The PDK used here is IHP SG13G2 with a modified .lib file: the timing, capacitance and power values were changed, while the .lef, .gds and wire RC files are unchanged. All results below are for the modified .lib, and differ from what the original PDK gives.

--- src/rtl/button_conditioner_if.sv ---
// Raw push-button inputs and conditioned level/strobe outputs of button_conditioner.
interface button_conditioner_if #(
    parameter int unsigned N_BTN = 5
);
    logic [N_BTN-1:0] btn_raw;
    logic [N_BTN-1:0] btn_level;
    logic [N_BTN-1:0] btn_press;
    logic [N_BTN-1:0] btn_release;

    modport master (output btn_raw, input btn_level, btn_press, btn_release);
    modport slave  (input btn_raw, output btn_level, btn_press, btn_release);
endinterface

--- src/rtl/button_conditioner.sv ---
// Synchronises, debounces and edge-detects the board push-buttons in the pixel_clk domain.
// Optional auto-repeat of held buttons is enabled by defining BTN_AUTOREPEAT_EN.
module button_conditioner #(
    parameter int unsigned      N_BTN           = 5,
    parameter int unsigned      DEBOUNCE_CYCLES = 252000,
    parameter int unsigned      REPEAT_DELAY    = 12600000,
    parameter int unsigned      REPEAT_PERIOD   = 2520000,
    parameter logic [N_BTN-1:0] REPEAT_MASK     = N_BTN'(5'b11110)
) (
    input logic                 pixel_clk,
    input logic                 rst_n,
    button_conditioner_if.slave btn
);

    localparam int unsigned      CntW   = $clog2(DEBOUNCE_CYCLES + 1);
    localparam logic [CntW-1:0] CntMax = CntW'(DEBOUNCE_CYCLES - 1);

    typedef enum logic {StReleased, StPressed} btn_state_e;

    if (DEBOUNCE_CYCLES < 1) begin : g_bad_debounce
        $error("DEBOUNCE_CYCLES must be at least 1");
    end
    if (REPEAT_MASK != '0 && (REPEAT_PERIOD < 1 || REPEAT_PERIOD > REPEAT_DELAY))
    begin : g_bad_repeat
        $error("REPEAT_PERIOD must lie in 1..REPEAT_DELAY");
    end

    logic [N_BTN-1:0] sync1_q, sync2_q;
    logic [N_BTN-1:0] press_q, press_d;
    logic [N_BTN-1:0] release_q, release_d;
    logic [N_BTN-1:0] level;

    for (genvar i = 0; i < N_BTN; i++) begin : g_btn
        logic [CntW-1:0] cnt_q, cnt_d;
        btn_state_e      state_q, state_d;
        logic            toggle, rise, fall, rpt;

        always_comb begin
            cnt_d  = cnt_q;
            toggle = 1'b0;
            if (sync2_q[i] == (state_q == StPressed)) begin
                cnt_d = '0;
            end else if (cnt_q == CntMax) begin
                cnt_d  = '0;
                toggle = 1'b1;
            end else begin
                cnt_d = cnt_q + 1'b1;
            end
        end

        always_comb begin
            state_d = state_q;
            rise    = 1'b0;
            fall    = 1'b0;
            unique case (state_q)
                StReleased: if (toggle) begin
                    state_d = StPressed;
                    rise    = 1'b1;
                end
                StPressed: if (toggle) begin
                    state_d = StReleased;
                    fall    = 1'b1;
                end
            endcase
        end

        always_ff @(posedge pixel_clk) begin
            if (!rst_n) begin
                cnt_q   <= '0;
                state_q <= StReleased;
            end else begin
                cnt_q   <= cnt_d;
                state_q <= state_d;
            end
        end

`ifdef BTN_AUTOREPEAT_EN
        if (REPEAT_MASK[i]) begin : g_rpt
            logic [31:0] hold_q, hold_d;

            // After each repeat the counter is rewound so the next one lands REPEAT_PERIOD later.
            always_comb begin
                hold_d = hold_q;
                rpt    = 1'b0;
                if (state_q == StReleased || toggle) begin
                    hold_d = '0;
                end else if (hold_q == 32'(REPEAT_DELAY - 1)) begin
                    rpt    = 1'b1;
                    hold_d = 32'(REPEAT_DELAY - REPEAT_PERIOD);
                end else begin
                    hold_d = hold_q + 32'd1;
                end
            end

            always_ff @(posedge pixel_clk) begin
                if (!rst_n) begin
                    hold_q <= '0;
                end else begin
                    hold_q <= hold_d;
                end
            end
        end else begin : g_no_rpt
            assign rpt = 1'b0;
        end
`else
        assign rpt = 1'b0;
`endif

        assign level[i]     = (state_q == StPressed);
        assign press_d[i]   = rise | rpt;
        assign release_d[i] = fall;
    end

    always_ff @(posedge pixel_clk) begin
        if (!rst_n) begin
            sync1_q   <= '0;
            sync2_q   <= '0;
            press_q   <= '0;
            release_q <= '0;
        end else begin
            sync1_q   <= btn.btn_raw;
            sync2_q   <= sync1_q;
            press_q   <= press_d;
            release_q <= release_d;
        end
    end

    assign btn.btn_level   = level;
    assign btn.btn_press   = press_q;
    assign btn.btn_release = release_q;

endmodule

--- src/flat_wrapper.sv ---
// flat-port wrapper written by rule: the top's interface ports become plain ports
module button_conditioner_flat 
#(
    parameter int unsigned      N_BTN           = 5,
    parameter int unsigned      DEBOUNCE_CYCLES = 252000,
    parameter int unsigned      REPEAT_DELAY    = 12600000,
    parameter int unsigned      REPEAT_PERIOD   = 2520000,
    parameter logic [N_BTN-1:0] REPEAT_MASK     = N_BTN'(5'b11110)
)
  (pixel_clk, rst_n, btn_btn_raw, btn_btn_level, btn_btn_press, btn_btn_release);
  button_conditioner_if #(.N_BTN(N_BTN)) btn_i ();
  input logic pixel_clk;
  input logic rst_n;
  input wire logic [$bits(btn_i.btn_raw)-1:0] btn_btn_raw;
  output wire logic [$bits(btn_i.btn_level)-1:0] btn_btn_level;
  output wire logic [$bits(btn_i.btn_press)-1:0] btn_btn_press;
  output wire logic [$bits(btn_i.btn_release)-1:0] btn_btn_release;
  assign btn_i.btn_raw = btn_btn_raw;
  assign btn_btn_level = btn_i.btn_level;
  assign btn_btn_press = btn_i.btn_press;
  assign btn_btn_release = btn_i.btn_release;
  button_conditioner #(.N_BTN(N_BTN), .DEBOUNCE_CYCLES(DEBOUNCE_CYCLES), .REPEAT_DELAY(REPEAT_DELAY), .REPEAT_PERIOD(REPEAT_PERIOD), .REPEAT_MASK(REPEAT_MASK)) u_core (.pixel_clk(pixel_clk), .rst_n(rst_n), .btn(btn_i));
endmodule
--- config.mk ---
export PLATFORM = ihp-sg13g2
export DESIGN_NAME = button_conditioner_flat
export DESIGN_NICKNAME = d
export VERILOG_FILES = /design/src/rtl/button_conditioner_if.sv /design/src/rtl/button_conditioner.sv /design/src/flat_wrapper.sv
export SDC_FILE = /design/constraint.sdc
export NUM_CORES = 1
export LEC_CHECK = 0
export ABC_AREA = 0
export ABC_CLOCK_PERIOD_IN_PS = 2100
export CAP_MARGIN = 10
export CORE_UTILIZATION = 55
export DETAILED_ROUTE_END_ITERATION = 10
export DONT_BUFFER_PORTS = 1
export LIB_FILES = /design/modified/sg13g2_stdcell_typ_1p20V_25C.lib
export PLACE_DENSITY = 0.75
export SLEW_MARGIN = 30
export SYNTH_ARGS = -nofsm -noshare
export SYNTH_HDL_FRONTEND = slang
export SYNTH_SLANG_ARGS = --single-unit
--- constraint.sdc ---
create_clock -name pixel_clk -period 2.1 [get_ports pixel_clk]
set_input_delay 0.105 -clock pixel_clk [delete_from_list [all_inputs] [get_ports pixel_clk]]
set_output_delay 0.105 -clock pixel_clk [all_outputs]
set_load 0.02 [all_outputs]
--- ihp-sg13g2_excerpts/config.mk ---
# Excerpt of ihp-sg13g2/config.mk
# A value set with ?= is a default, which the design's own settings replace.
export DONT_USE_CELLS += \
sg13g2_lgcp_1 \
sg13g2_sighold \
sg13g2_slgcp_1 \
sg13g2_dfrbp_2
export MIN_ROUTING_LAYER    ?= Metal2
export MAX_ROUTING_LAYER    ?= Metal5
--- ihp-sg13g2_excerpts/tech.lef ---
# Excerpt of ihp-sg13g2/lef/sg13g2_tech.lef
LAYER Metal1
  TYPE ROUTING ;
  DIRECTION HORIZONTAL ;
  PITCH 0.42 ;
  WIDTH 0.16 ;
END Metal1
LAYER Metal2
  TYPE ROUTING ;
  DIRECTION VERTICAL ;
  PITCH 0.48 ;
  WIDTH 0.20 ;
END Metal2
LAYER Metal3
  TYPE ROUTING ;
  DIRECTION HORIZONTAL ;
  PITCH 0.42 ;
  WIDTH 0.20 ;
END Metal3
LAYER Metal4
  TYPE ROUTING ;
  DIRECTION VERTICAL ;
  PITCH 0.48 ;
  WIDTH 0.20 ;
END Metal4
LAYER Metal5
  TYPE ROUTING ;
  DIRECTION HORIZONTAL ;
  PITCH 0.42 ;
  WIDTH 0.20 ;
END Metal5
# Excerpt of ihp-sg13g2/lef/sg13g2_stdcell.lef
SITE CoreSite
  CLASS CORE ;
  SIZE 0.48 BY 3.78 ;
END CoreSite
--- ihp-sg13g2_excerpts/setRC.tcl ---
# Excerpt of ihp-sg13g2/setRC.tcl
# Resistance in kohm and capacitance in pF, per um of wire. Final timing uses extracted values instead.
set_layer_rc -layer Metal2 -resistance 2.53519E-03 -capacitance 1.69121E-04
set_layer_rc -layer Metal3 -resistance 1.54329E-03 -capacitance 1.82832E-04
set_layer_rc -layer Metal4 -resistance 6.31424E-04 -capacitance 1.66454E-04
set_layer_rc -layer Metal5 -resistance 6.84051E-04 -capacitance 8.57431E-05
set_wire_rc -signal -resistance 2.07259E-03 -capacitance 1.73072E-04
set_wire_rc -clock -resistance 2.48603E-03 -capacitance 1.44812E-04
--- ihp-sg13g2_excerpts/modified/cells.lib ---
/* modified .lib: these are not the original PDK's values */
/* Excerpt of the modified library that the flow read. It holds, for a selection of cell families,
   the type with the most total area after synthesis. Some cells of the worst setup path after
   synthesis are included. Delay tables are given for some arcs of that path, cut to the rows and
   columns near its slews and loads. Where several tables fit an arc's edges, the slowest sets its
   delay; tables that set no delay on this path are left out. The other tables are samples, cut to
   their first index points. Everything else is left out. */
/* /design/modified/sg13g2_stdcell_typ_1p20V_25C.lib (modified) */
library (sg13g2_stdcell_typ_1p20V_25C) {
  delay_model : table_lookup;
  capacitive_load_unit (1,pf);
  leakage_power_unit : "1pW";
  time_unit : "1ns";
  voltage_unit : "1V";
  nom_voltage : 1.2;
  power_lut_template (POWER_7x7ds1) {
    variable_1 : input_transition_time;
    variable_2 : total_output_net_capacitance;
  }
  lu_table_template (TIMING_DELAY_7x7ds1) {
    variable_1 : input_net_transition;
    variable_2 : total_output_net_capacitance;
  }
  power_lut_template (passive_POWER_7x1ds1) {
    variable_1 : input_transition_time;
  }
  cell (sg13g2_a21oi_1) {
    area : 9.072;
    cell_leakage_power : 194.611;
    pin (Y) {
      direction : "output";
      function : "!((A1*A2)+B1)";
      timing () {
        related_pin : "A1";
        timing_sense : negative_unate;
        timing_type : combinational;
        cell_rise (TIMING_DELAY_7x7ds1) {
          index_1 ("0.0186, 0.0966");
          index_2 ("0.001, 0.0234");
          values ( \
            "0.0501939, 0.191212", \
            "0.0777331, 0.225943" \
          );
        }
      }
    }
    pin (A1) {
      direction : "input";
      capacitance : 0.00355643;
    }
    pin (A2) {
      direction : "input";
      capacitance : 0.0035984;
    }
    pin (B1) {
      direction : "input";
      capacitance : 0.00339638;
    }
  }
  cell (sg13g2_and2_1) {
    area : 9.072;
    cell_leakage_power : 277.972;
    pin (X) {
      direction : "output";
      function : "(A*B)";
      timing () {
        related_pin : "A";
        timing_sense : positive_unate;
        timing_type : combinational;
        cell_rise (TIMING_DELAY_7x7ds1) {
          index_1 ("0.0186, 0.0966");
          index_2 ("0.001, 0.0234, 0.039");
          values ( \
            "0.121324, 0.2472, 0.327177", \
            "0.180232, 0.307888, 0.387726" \
          );
        }
      }
    }
    pin (A) {
      direction : "input";
      capacitance : 0.00261884;
    }
    pin (B) {
      direction : "input";
      capacitance : 0.0026122;
    }
  }
  cell (sg13g2_buf_1) {
    area : 7.2576;
    cell_leakage_power : 301.165;
    pin (X) {
      direction : "output";
      function : "A";
    }
    pin (A) {
      direction : "input";
      capacitance : 0.0026029;
    }
  }
  cell (sg13g2_buf_2) {
    area : 9.072;
    pin (X) {
      direction : "output";
      function : "A";
      timing () {
        related_pin : "A";
        timing_sense : positive_unate;
        timing_type : combinational;
        cell_fall (TIMING_DELAY_7x7ds1) {
          index_1 ("0.0966, 0.174");
          index_2 ("0.001, 0.0468");
          values ( \
            "0.112901, 0.185773", \
            "0.140571, 0.215652" \
          );
        }
      }
    }
    pin (A) {
      direction : "input";
      capacitance : 0.00301215;
    }
  }
  cell (sg13g2_dfrbpq_1) {
    area : 48.9888;
    cell_leakage_power : 1005.72;
    pin (Q) {
      direction : "output";
      function : "IQ";
      timing () {
        related_pin : "CLK";
        timing_sense : non_unate;
        timing_type : rising_edge;
        cell_rise (TIMING_DELAY_7x7ds1) {
          index_1 ("0.0186, 0.0966");
          index_2 ("0.001, 0.0234");
          values ( \
            "0.198516, 0.281376", \
            "0.246231, 0.329822" \
          );
        }
      }
    }
    pin (CLK) {
      direction : "input";
      capacitance : 0.00324053;
      internal_power () {
        rise_power (passive_POWER_7x1ds1) {
          index_1 ("0.0186, 0.0966");
          values ( \
            "0.00729089, 0.00703593" \
          );
        }
      }
    }
    pin (D) {
      direction : "input";
      capacitance : 0.00166096;
    }
    pin (RESET_B) {
      direction : "input";
      capacitance : 0.00595139;
    }
    ff (IQ,IQN) {
      clear : "RESET_B'";
      clocked_on : "CLK";
      next_state : "D";
    }
  }
  cell (sg13g2_inv_1) {
    area : 5.4432;
    cell_leakage_power : 92.6147;
    pin (Y) {
      direction : "output";
      function : "!(A)";
      timing () {
        related_pin : "A";
        timing_sense : negative_unate;
        timing_type : combinational;
        cell_rise (TIMING_DELAY_7x7ds1) {
          index_1 ("0.0186, 0.0966");
          index_2 ("0.001, 0.0234, 0.039");
          values ( \
            "0.0353713, 0.146023, 0.220396", \
            "0.0685134, 0.219092, 0.296428" \
          );
        }
      }
    }
    pin (A) {
      direction : "input";
      capacitance : 0.00298215;
    }
  }
  cell (sg13g2_mux2_1) {
    area : 18.144;
    cell_leakage_power : 571.506;
    pin (X) {
      direction : "output";
      function : "(!S*A0)+(S*A1)";
      timing () {
        related_pin : "S";
        timing_sense : negative_unate;
        timing_type : combinational;
        when : "(A0 * !A1)";
        cell_fall (TIMING_DELAY_7x7ds1) {
          index_1 ("0.3294, 0.6408");
          index_2 ("0.001, 0.0234, 0.039");
          values ( \
            "0.396094, 0.512881, 0.577128", \
            "0.475098, 0.591927, 0.656343" \
          );
        }
      }
    }
    pin (A0) {
      direction : "input";
      capacitance : 0.00272494;
    }
    pin (A1) {
      direction : "input";
      capacitance : 0.00282692;
    }
    pin (S) {
      direction : "input";
      capacitance : 0.0049493;
    }
  }
  cell (sg13g2_nand4_1) {
    area : 10.8864;
    cell_leakage_power : 152.925;
    pin (Y) {
      direction : "output";
      function : "!(A*B*C*D)";
      timing () {
        related_pin : "B";
        timing_sense : negative_unate;
        timing_type : combinational;
        cell_fall (TIMING_DELAY_7x7ds1) {
          index_1 ("0.0186, 0.0966, 0.174");
          index_2 ("0.001, 0.0234, 0.039");
          values ( \
            "0.0747844, 0.261658, 0.390109", \
            "0.10196, 0.295286, 0.424367", \
            "0.121313, 0.327175, 0.457205" \
          );
        }
      }
    }
    pin (A) {
      direction : "input";
      capacitance : 0.00284232;
    }
    pin (B) {
      direction : "input";
      capacitance : 0.00298024;
    }
    pin (C) {
      direction : "input";
      capacitance : 0.00299878;
    }
    pin (D) {
      direction : "input";
      capacitance : 0.00296935;
    }
  }
  cell (sg13g2_nor3_1) {
    area : 9.072;
    cell_leakage_power : 174.004;
    pin (Y) {
      direction : "output";
      function : "!(A+B+C)";
      internal_power () {
        related_pin : "C";
        rise_power (POWER_7x7ds1) {
          index_1 ("0.0186, 0.0966, 0.174");
          index_2 ("0.001, 0.0234, 0.039");
          values ( \
            "0.00216994, 0.00240863, 0.00240393", \
            "0.00207133, 0.00225192, 0.00226294", \
            "0.00215736, 0.00221118, 0.00222262" \
          );
        }
      }
    }
    pin (A) {
      direction : "input";
      capacitance : 0.00427559;
    }
    pin (B) {
      direction : "input";
      capacitance : 0.00429161;
    }
    pin (C) {
      direction : "input";
      capacitance : 0.00411624;
    }
  }
  cell (sg13g2_nor4_1) {
    area : 10.8864;
    pin (Y) {
      direction : "output";
      function : "!(A+B+C+D)";
      timing () {
        related_pin : "A";
        timing_sense : negative_unate;
        timing_type : combinational;
        cell_rise (TIMING_DELAY_7x7ds1) {
          index_1 ("0.0186, 0.0966");
          index_2 ("0.001, 0.0234");
          values ( \
            "0.140203, 0.462948", \
            "0.170805, 0.494494" \
          );
        }
      }
    }
    pin (A) {
      direction : "input";
      capacitance : 0.00424118;
    }
    pin (B) {
      direction : "input";
      capacitance : 0.00426426;
    }
    pin (C) {
      direction : "input";
      capacitance : 0.00422071;
    }
    pin (D) {
      direction : "input";
      capacitance : 0.00402228;
    }
  }
  cell (sg13g2_o21ai_1) {
    area : 9.072;
    cell_leakage_power : 221.62;
    pin (Y) {
      direction : "output";
      function : "!((A1+A2)*B1)";
      timing () {
        related_pin : "A1";
        timing_sense : negative_unate;
        timing_type : combinational;
        cell_rise (TIMING_DELAY_7x7ds1) {
          index_1 ("0.0186, 0.0966");
          index_2 ("0.001, 0.0234, 0.039");
          values ( \
            "0.078873, 0.26388, 0.390561", \
            "0.112511, 0.302118, 0.429133" \
          );
        }
      }
    }
    pin (A1) {
      direction : "input";
      capacitance : 0.00340527;
    }
    pin (A2) {
      direction : "input";
      capacitance : 0.00337401;
    }
    pin (B1) {
      direction : "input";
      capacitance : 0.00324173;
    }
  }
  cell (sg13g2_or2_1) {
    area : 9.072;
    cell_leakage_power : 306.77;
    pin (X) {
      direction : "output";
      function : "(A+B)";
      timing () {
        related_pin : "A";
        timing_sense : positive_unate;
        timing_type : combinational;
        cell_rise (TIMING_DELAY_7x7ds1) {
          index_1 ("0.0186, 0.0966, 0.174");
          index_2 ("0.001, 0.0234");
          values ( \
            "0.0884957, 0.192075", \
            "0.146843, 0.251244", \
            "0.18447, 0.290236" \
          );
        }
      }
    }
    pin (A) {
      direction : "input";
      capacitance : 0.00281437;
    }
    pin (B) {
      direction : "input";
      capacitance : 0.00261872;
    }
  }
  cell (sg13g2_tiehi) {
    area : 7.2576;
    cell_leakage_power : 164.327;
    pin (L_HI) {
      direction : "output";
      function : "1";
    }
  }
  cell (sg13g2_xnor2_1) {
    area : 14.5152;
    cell_leakage_power : 274.621;
    pin (Y) {
      direction : "output";
      function : "!(A^B)";
      timing () {
        related_pin : "A";
        timing_sense : non_unate;
        timing_type : combinational;
        cell_rise (TIMING_DELAY_7x7ds1) {
          index_1 ("0.0186, 0.0966");
          index_2 ("0.001, 0.0234, 0.039");
          values ( \
            "0.0854019, 0.292672, 0.433865", \
            "0.128642, 0.343175, 0.48494" \
          );
        }
      }
      internal_power () {
        related_pin : "B";
        rise_power (POWER_7x7ds1) {
          index_1 ("0.0186, 0.0966");
          index_2 ("0.001, 0.0234");
          values ( \
            "0.0046137, 0.00459453", \
            "0.00441813, 0.00450957" \
          );
        }
      }
    }
    pin (A) {
      direction : "input";
      capacitance : 0.00657749;
    }
    pin (B) {
      direction : "input";
      capacitance : 0.00595332;
    }
  }
}
Results with the modified .lib:
; Cells and area after synthesis, for the excerpt's cell types
[synth_cells_by_type]
columns = lib_cell, count, total_area_um2
row1 = dfrbpq_1, 115, 5633.7
row2 = nor3_1, 92, 834.6
row3 = xnor2_1, 54, 783.8
row4 = nor4_1, 42, 457.2
row5 = buf_1, 42, 304.8
row6 = nand4_1, 23, 250.4
row7 = and2_1, 26, 235.9
row8 = mux2_1, 9, 163.3
row9 = inv_1, 22, 119.8
row10 = a21oi_1, 7, 63.5
row11 = or2_1, 7, 63.5
row12 = o21ai_1, 6, 54.4
row13 = buf_2, 2, 18.1
row14 = tiehi, 1, 7.3
row15 = types not in the excerpt (14), 144, 1462.4
row16 = all cells, 592, 10452.8

; Slew, load and delay along the worst setup path after synthesis
; Ideal clock, no wire load.
[synth_path_start]
path_kind = register to register
launch_clock_arrival_ns = 0.0000
[synth_path_arcs]
columns = lib_cell, arc, edge_in_out, input_slew_ns, load_pF, arc_delay_ns, out_arrival_ns
row1 = dfrbpq_1, CLK -> Q, rise -> rise, 0.0000, 0.0194, 0.2551, 0.2551
row2 = nand4_1, B -> Y, rise -> fall, 0.1116, 0.0055, 0.1452, 0.4004
row3 = buf_2, A -> X, fall -> fall, 0.1122, 0.0448, 0.1886, 0.5889
row4 = nor4_1, A -> Y, fall -> rise, 0.0930, 0.0229, 0.4854, 1.0743
row5 = mux2_1, S -> X, rise -> fall, 0.5254, 0.0042, 0.4625, 1.5368
row6 = nor4_1, C -> Y, fall -> rise, 0.0756, 0.0016, 0.1487, 1.6855
[synth_path_end]
arrival_ns = 1.6855
required_time_ns = 1.9121
slack_ns = 0.2266

Results with the modified .lib:
==> metrics <==
run status finished, violations left; failing checks max-fanout violations; average cell area after synthesis 17.66 µm²; arrival time at the worst endpoint 2.27 ns; Crit Path Max Fanout 7; Skew-Pair Late Insertion Delay 0.53 ns; Req. time, crit path 2.47 ns; first-pass GRT wire length 25.71 mm; minimum clock period 1.899 ns; post-CTS setup buffer count 0; Slowest cell on crit path and4_1; most frequent cells in the layout dfrbpq_1 (115), tiehi (115), nor3_1 (92); CP Class flip-flop to flip-flop; Power, Total 3547 µW; antenna cells 0; Die X 172.9 µm; Layout area overhead 18.57%; final period utilization 0.9041; # port buffers 0; DR DRC count 0; fillcell total 885; initial antenna violation count 0; Slew @ Worst Pin 0.4371 ns; CTS Sinks 115; core area 18680 µm²; Yosys cell types 28; Hold Path Class input port to flip-flop; Final Skew 0.01119 ns; cell family with the largest share of critical-path delay simple AND/OR/NAND/NOR gates; RSZ-0062 raised after global routing no; Crit Reg-Reg Startpoint u_core.g_btn[0].cnt_q[14]; Worst path max stage delay 0.53 ns; DR WL/cell 19.98 µm; Final #Nets 771; vias post-DR 4513; HPWL Detailed 10.80 mm; Multi-input gate area 4380 µm²; layout cell share with drive strength beyond 1 0.09032; largest net degree at the start of global routing 31; reg2reg setup slack 0.20 ns; worst hold endpoint u_core.sync1_q[3]; 1st-pass router iterations 4; die area 29880 µm²; Final ANT Viol Nets 0; hold_sp rst_n; Power Dens Cells 286.2 nW/µm²; DRT iter0 DRCs 243; critical-path cell list nand3_1 > nor4_1 > and4_1 > mux2_1; total gr overflow 0; max-fanout violation count 1; n_taps 0; CTS tree built; Site Rows 36; Fin. Hold Viols 0; cell area after layout 12390 µm²; GP Congestion 0.4804; Startpoint Class flip-flop; P_leak 1.180 µW; TNS Setup 0 ns; register area 5634 µm²; clock-pin slew on the worst setup and hold paths 0.04 ns; Final setup viols 0; Max rail drop VDD 3.419 mV; post-synthesis cell area 10450 µm²; Max Cap Viol 0; most used flip-flop cell after synthesis dfrbpq_1; H-tree Lvls 5; R2R depth 4; Inserted Clock Buffers 49; worst hold stages 2; Post-Layout Cell Count 775; Peak Freq 0.5267 GHz; IO Pins 22; final wirelength 15.48 mm; post-synthesis sequential area ratio 0.5390; FF+latch count, synth 115; Setup crit end kind flip-flop; vias in the first global route 4473; clock root cell buf_4; Initial Util 0.5595; Final Slew Violations 0; DIE HEIGHT 172.9 µm; worst path buffer plus inverter count 0; synth warn 1; CTS max path bufs 3; all-layer global routing usage 0.07078; slew margin rel. 0.8257; Post-Synthesis Cells 592; cell count after placement 700; Reg2Reg Capture Point u_core.g_btn[0].state_q; DP Area 11240 µm²; vias per inst 5.823
cell usage after synthesis (6+ instances only):
| master | count | area (µm²) |
|---|---|---|
| dfrbpq_1 | 115 | 5634 |
| nor2_1 | 29 | 210.5 |
| nor3_1 | 92 | 834.6 |
| nand2_1 | 25 | 181.4 |
| nand3_1 | 26 | 235.9 |
| and3_1 | 10 | 127.0 |
| xor2_1 | 20 | 290.3 |
| and2_1 | 26 | 235.9 |
| or2_1 | 7 | 63.50 |
| nand4_1 | 23 | 250.4 |
| nor4_1 | 42 | 457.2 |
| buf_1 | 42 | 304.8 |
| nor2b_1 | 10 | 90.72 |
| o21ai_1 | 6 | 54.43 |
| xnor2_1 | 54 | 783.8 |
| mux2_1 | 9 | 163.3 |
| and4_1 | 9 | 130.6 |
| inv_1 | 22 | 119.8 |
| a21oi_1 | 7 | 63.50 |
what timing repair did:
item                                    in CTS  in global routing
gates resized for setup                      0                  1
endpoints found under the setup margin       0                  1
hold endpoints to repair                    40                  0
hold buffers                                 8                  0
how the worst max path moves through the flow:
stage	startpoint	to	slack, ns	depth (start not counted)
finish	u_core.g_btn[0].cnt_q[14]	u_core.g_btn[0].state_q	0.20	4
detailed placement	u_core.g_btn[3].cnt_q[0]	u_core.g_btn[3].state_q	0.21	4
global placement	u_core.g_btn[3].cnt_q[0]	u_core.g_btn[3].state_q	0.30	4
CTS	u_core.g_btn[3].cnt_q[0]	u_core.g_btn[3].state_q	0.19	4
global route	u_core.g_btn[0].cnt_q[14]	u_core.g_btn[0].state_q	0.07	4
floorplan	u_core.g_btn[4].cnt_q[0]	u_core.g_btn[4].cnt_q[15]	0.23	5
report_power, final:
part	total, µW	internal, µW	switching, µW
Sequential	1960	1960	5.63
Combinational	60.3	12.8	47.3
Clock	1520	815	707
Total	3550	2790	760
layout make-up:
class,instances,area share
Timing Repair Buffer,51,0.03645
Inverter,22,0.009662
Clock buffer,62,0.07861
Sequential cell,115,0.4545
Tie cell,115,0.06734
Multi-Input combinational cell,410,0.3534
metrics by stage:
| step | setup slack (ns) | util | hold slack (ns) |
|---|---|---|---|
| final | 0.2014 | 0.6635 | 0.1504 |
| after global routing | 0.06850 | 0.6635 | 0.1059 |
| after CTS | 0.1947 | 0.6609 | 0.1400 |
| after detailed placement | 0.2064 | 0.6018 | 0.2626 |
| after global placement | 0.3011 | 0.6018 | 0.2634 |
| after floorplan | 0.2266 | - | 0.2581 |
flip-flops by register name (all words and copies together), names as in the netlist:
signal and flops:
u_core.sync1_q 5, u_core.sync2_q 5, u_core.g_btn.state_q 5, u_core.btn.btn_release 5
u_core.btn.btn_press 5, u_core.g_btn.cnt_q 90
cell families (layout without fill, tap and decap cells):
kind of cell              after synthesis  count (layout)  share of synthesized area
AOI/OAI and AO/OA                      15              15                    0.01406
muxes                                   9               9                    0.01562
other                                   1             115                  0.0006943
DFF                                   115             115                     0.5390
xor gates and xnor gates               74              74                     0.1028
and+or+nand+nor                       312             312                     0.2855
buffers and inverters                  66             135                    0.04235
per-layer routing:
layer / wire length [µm] / global-route usage
Metal2: 8587 / 0.1873
Metal3: 6519 / 0.1054
Metal4: 372 / 0.0001504
Metal5: 2 / 0
Power figures use the tool's default switching activity.
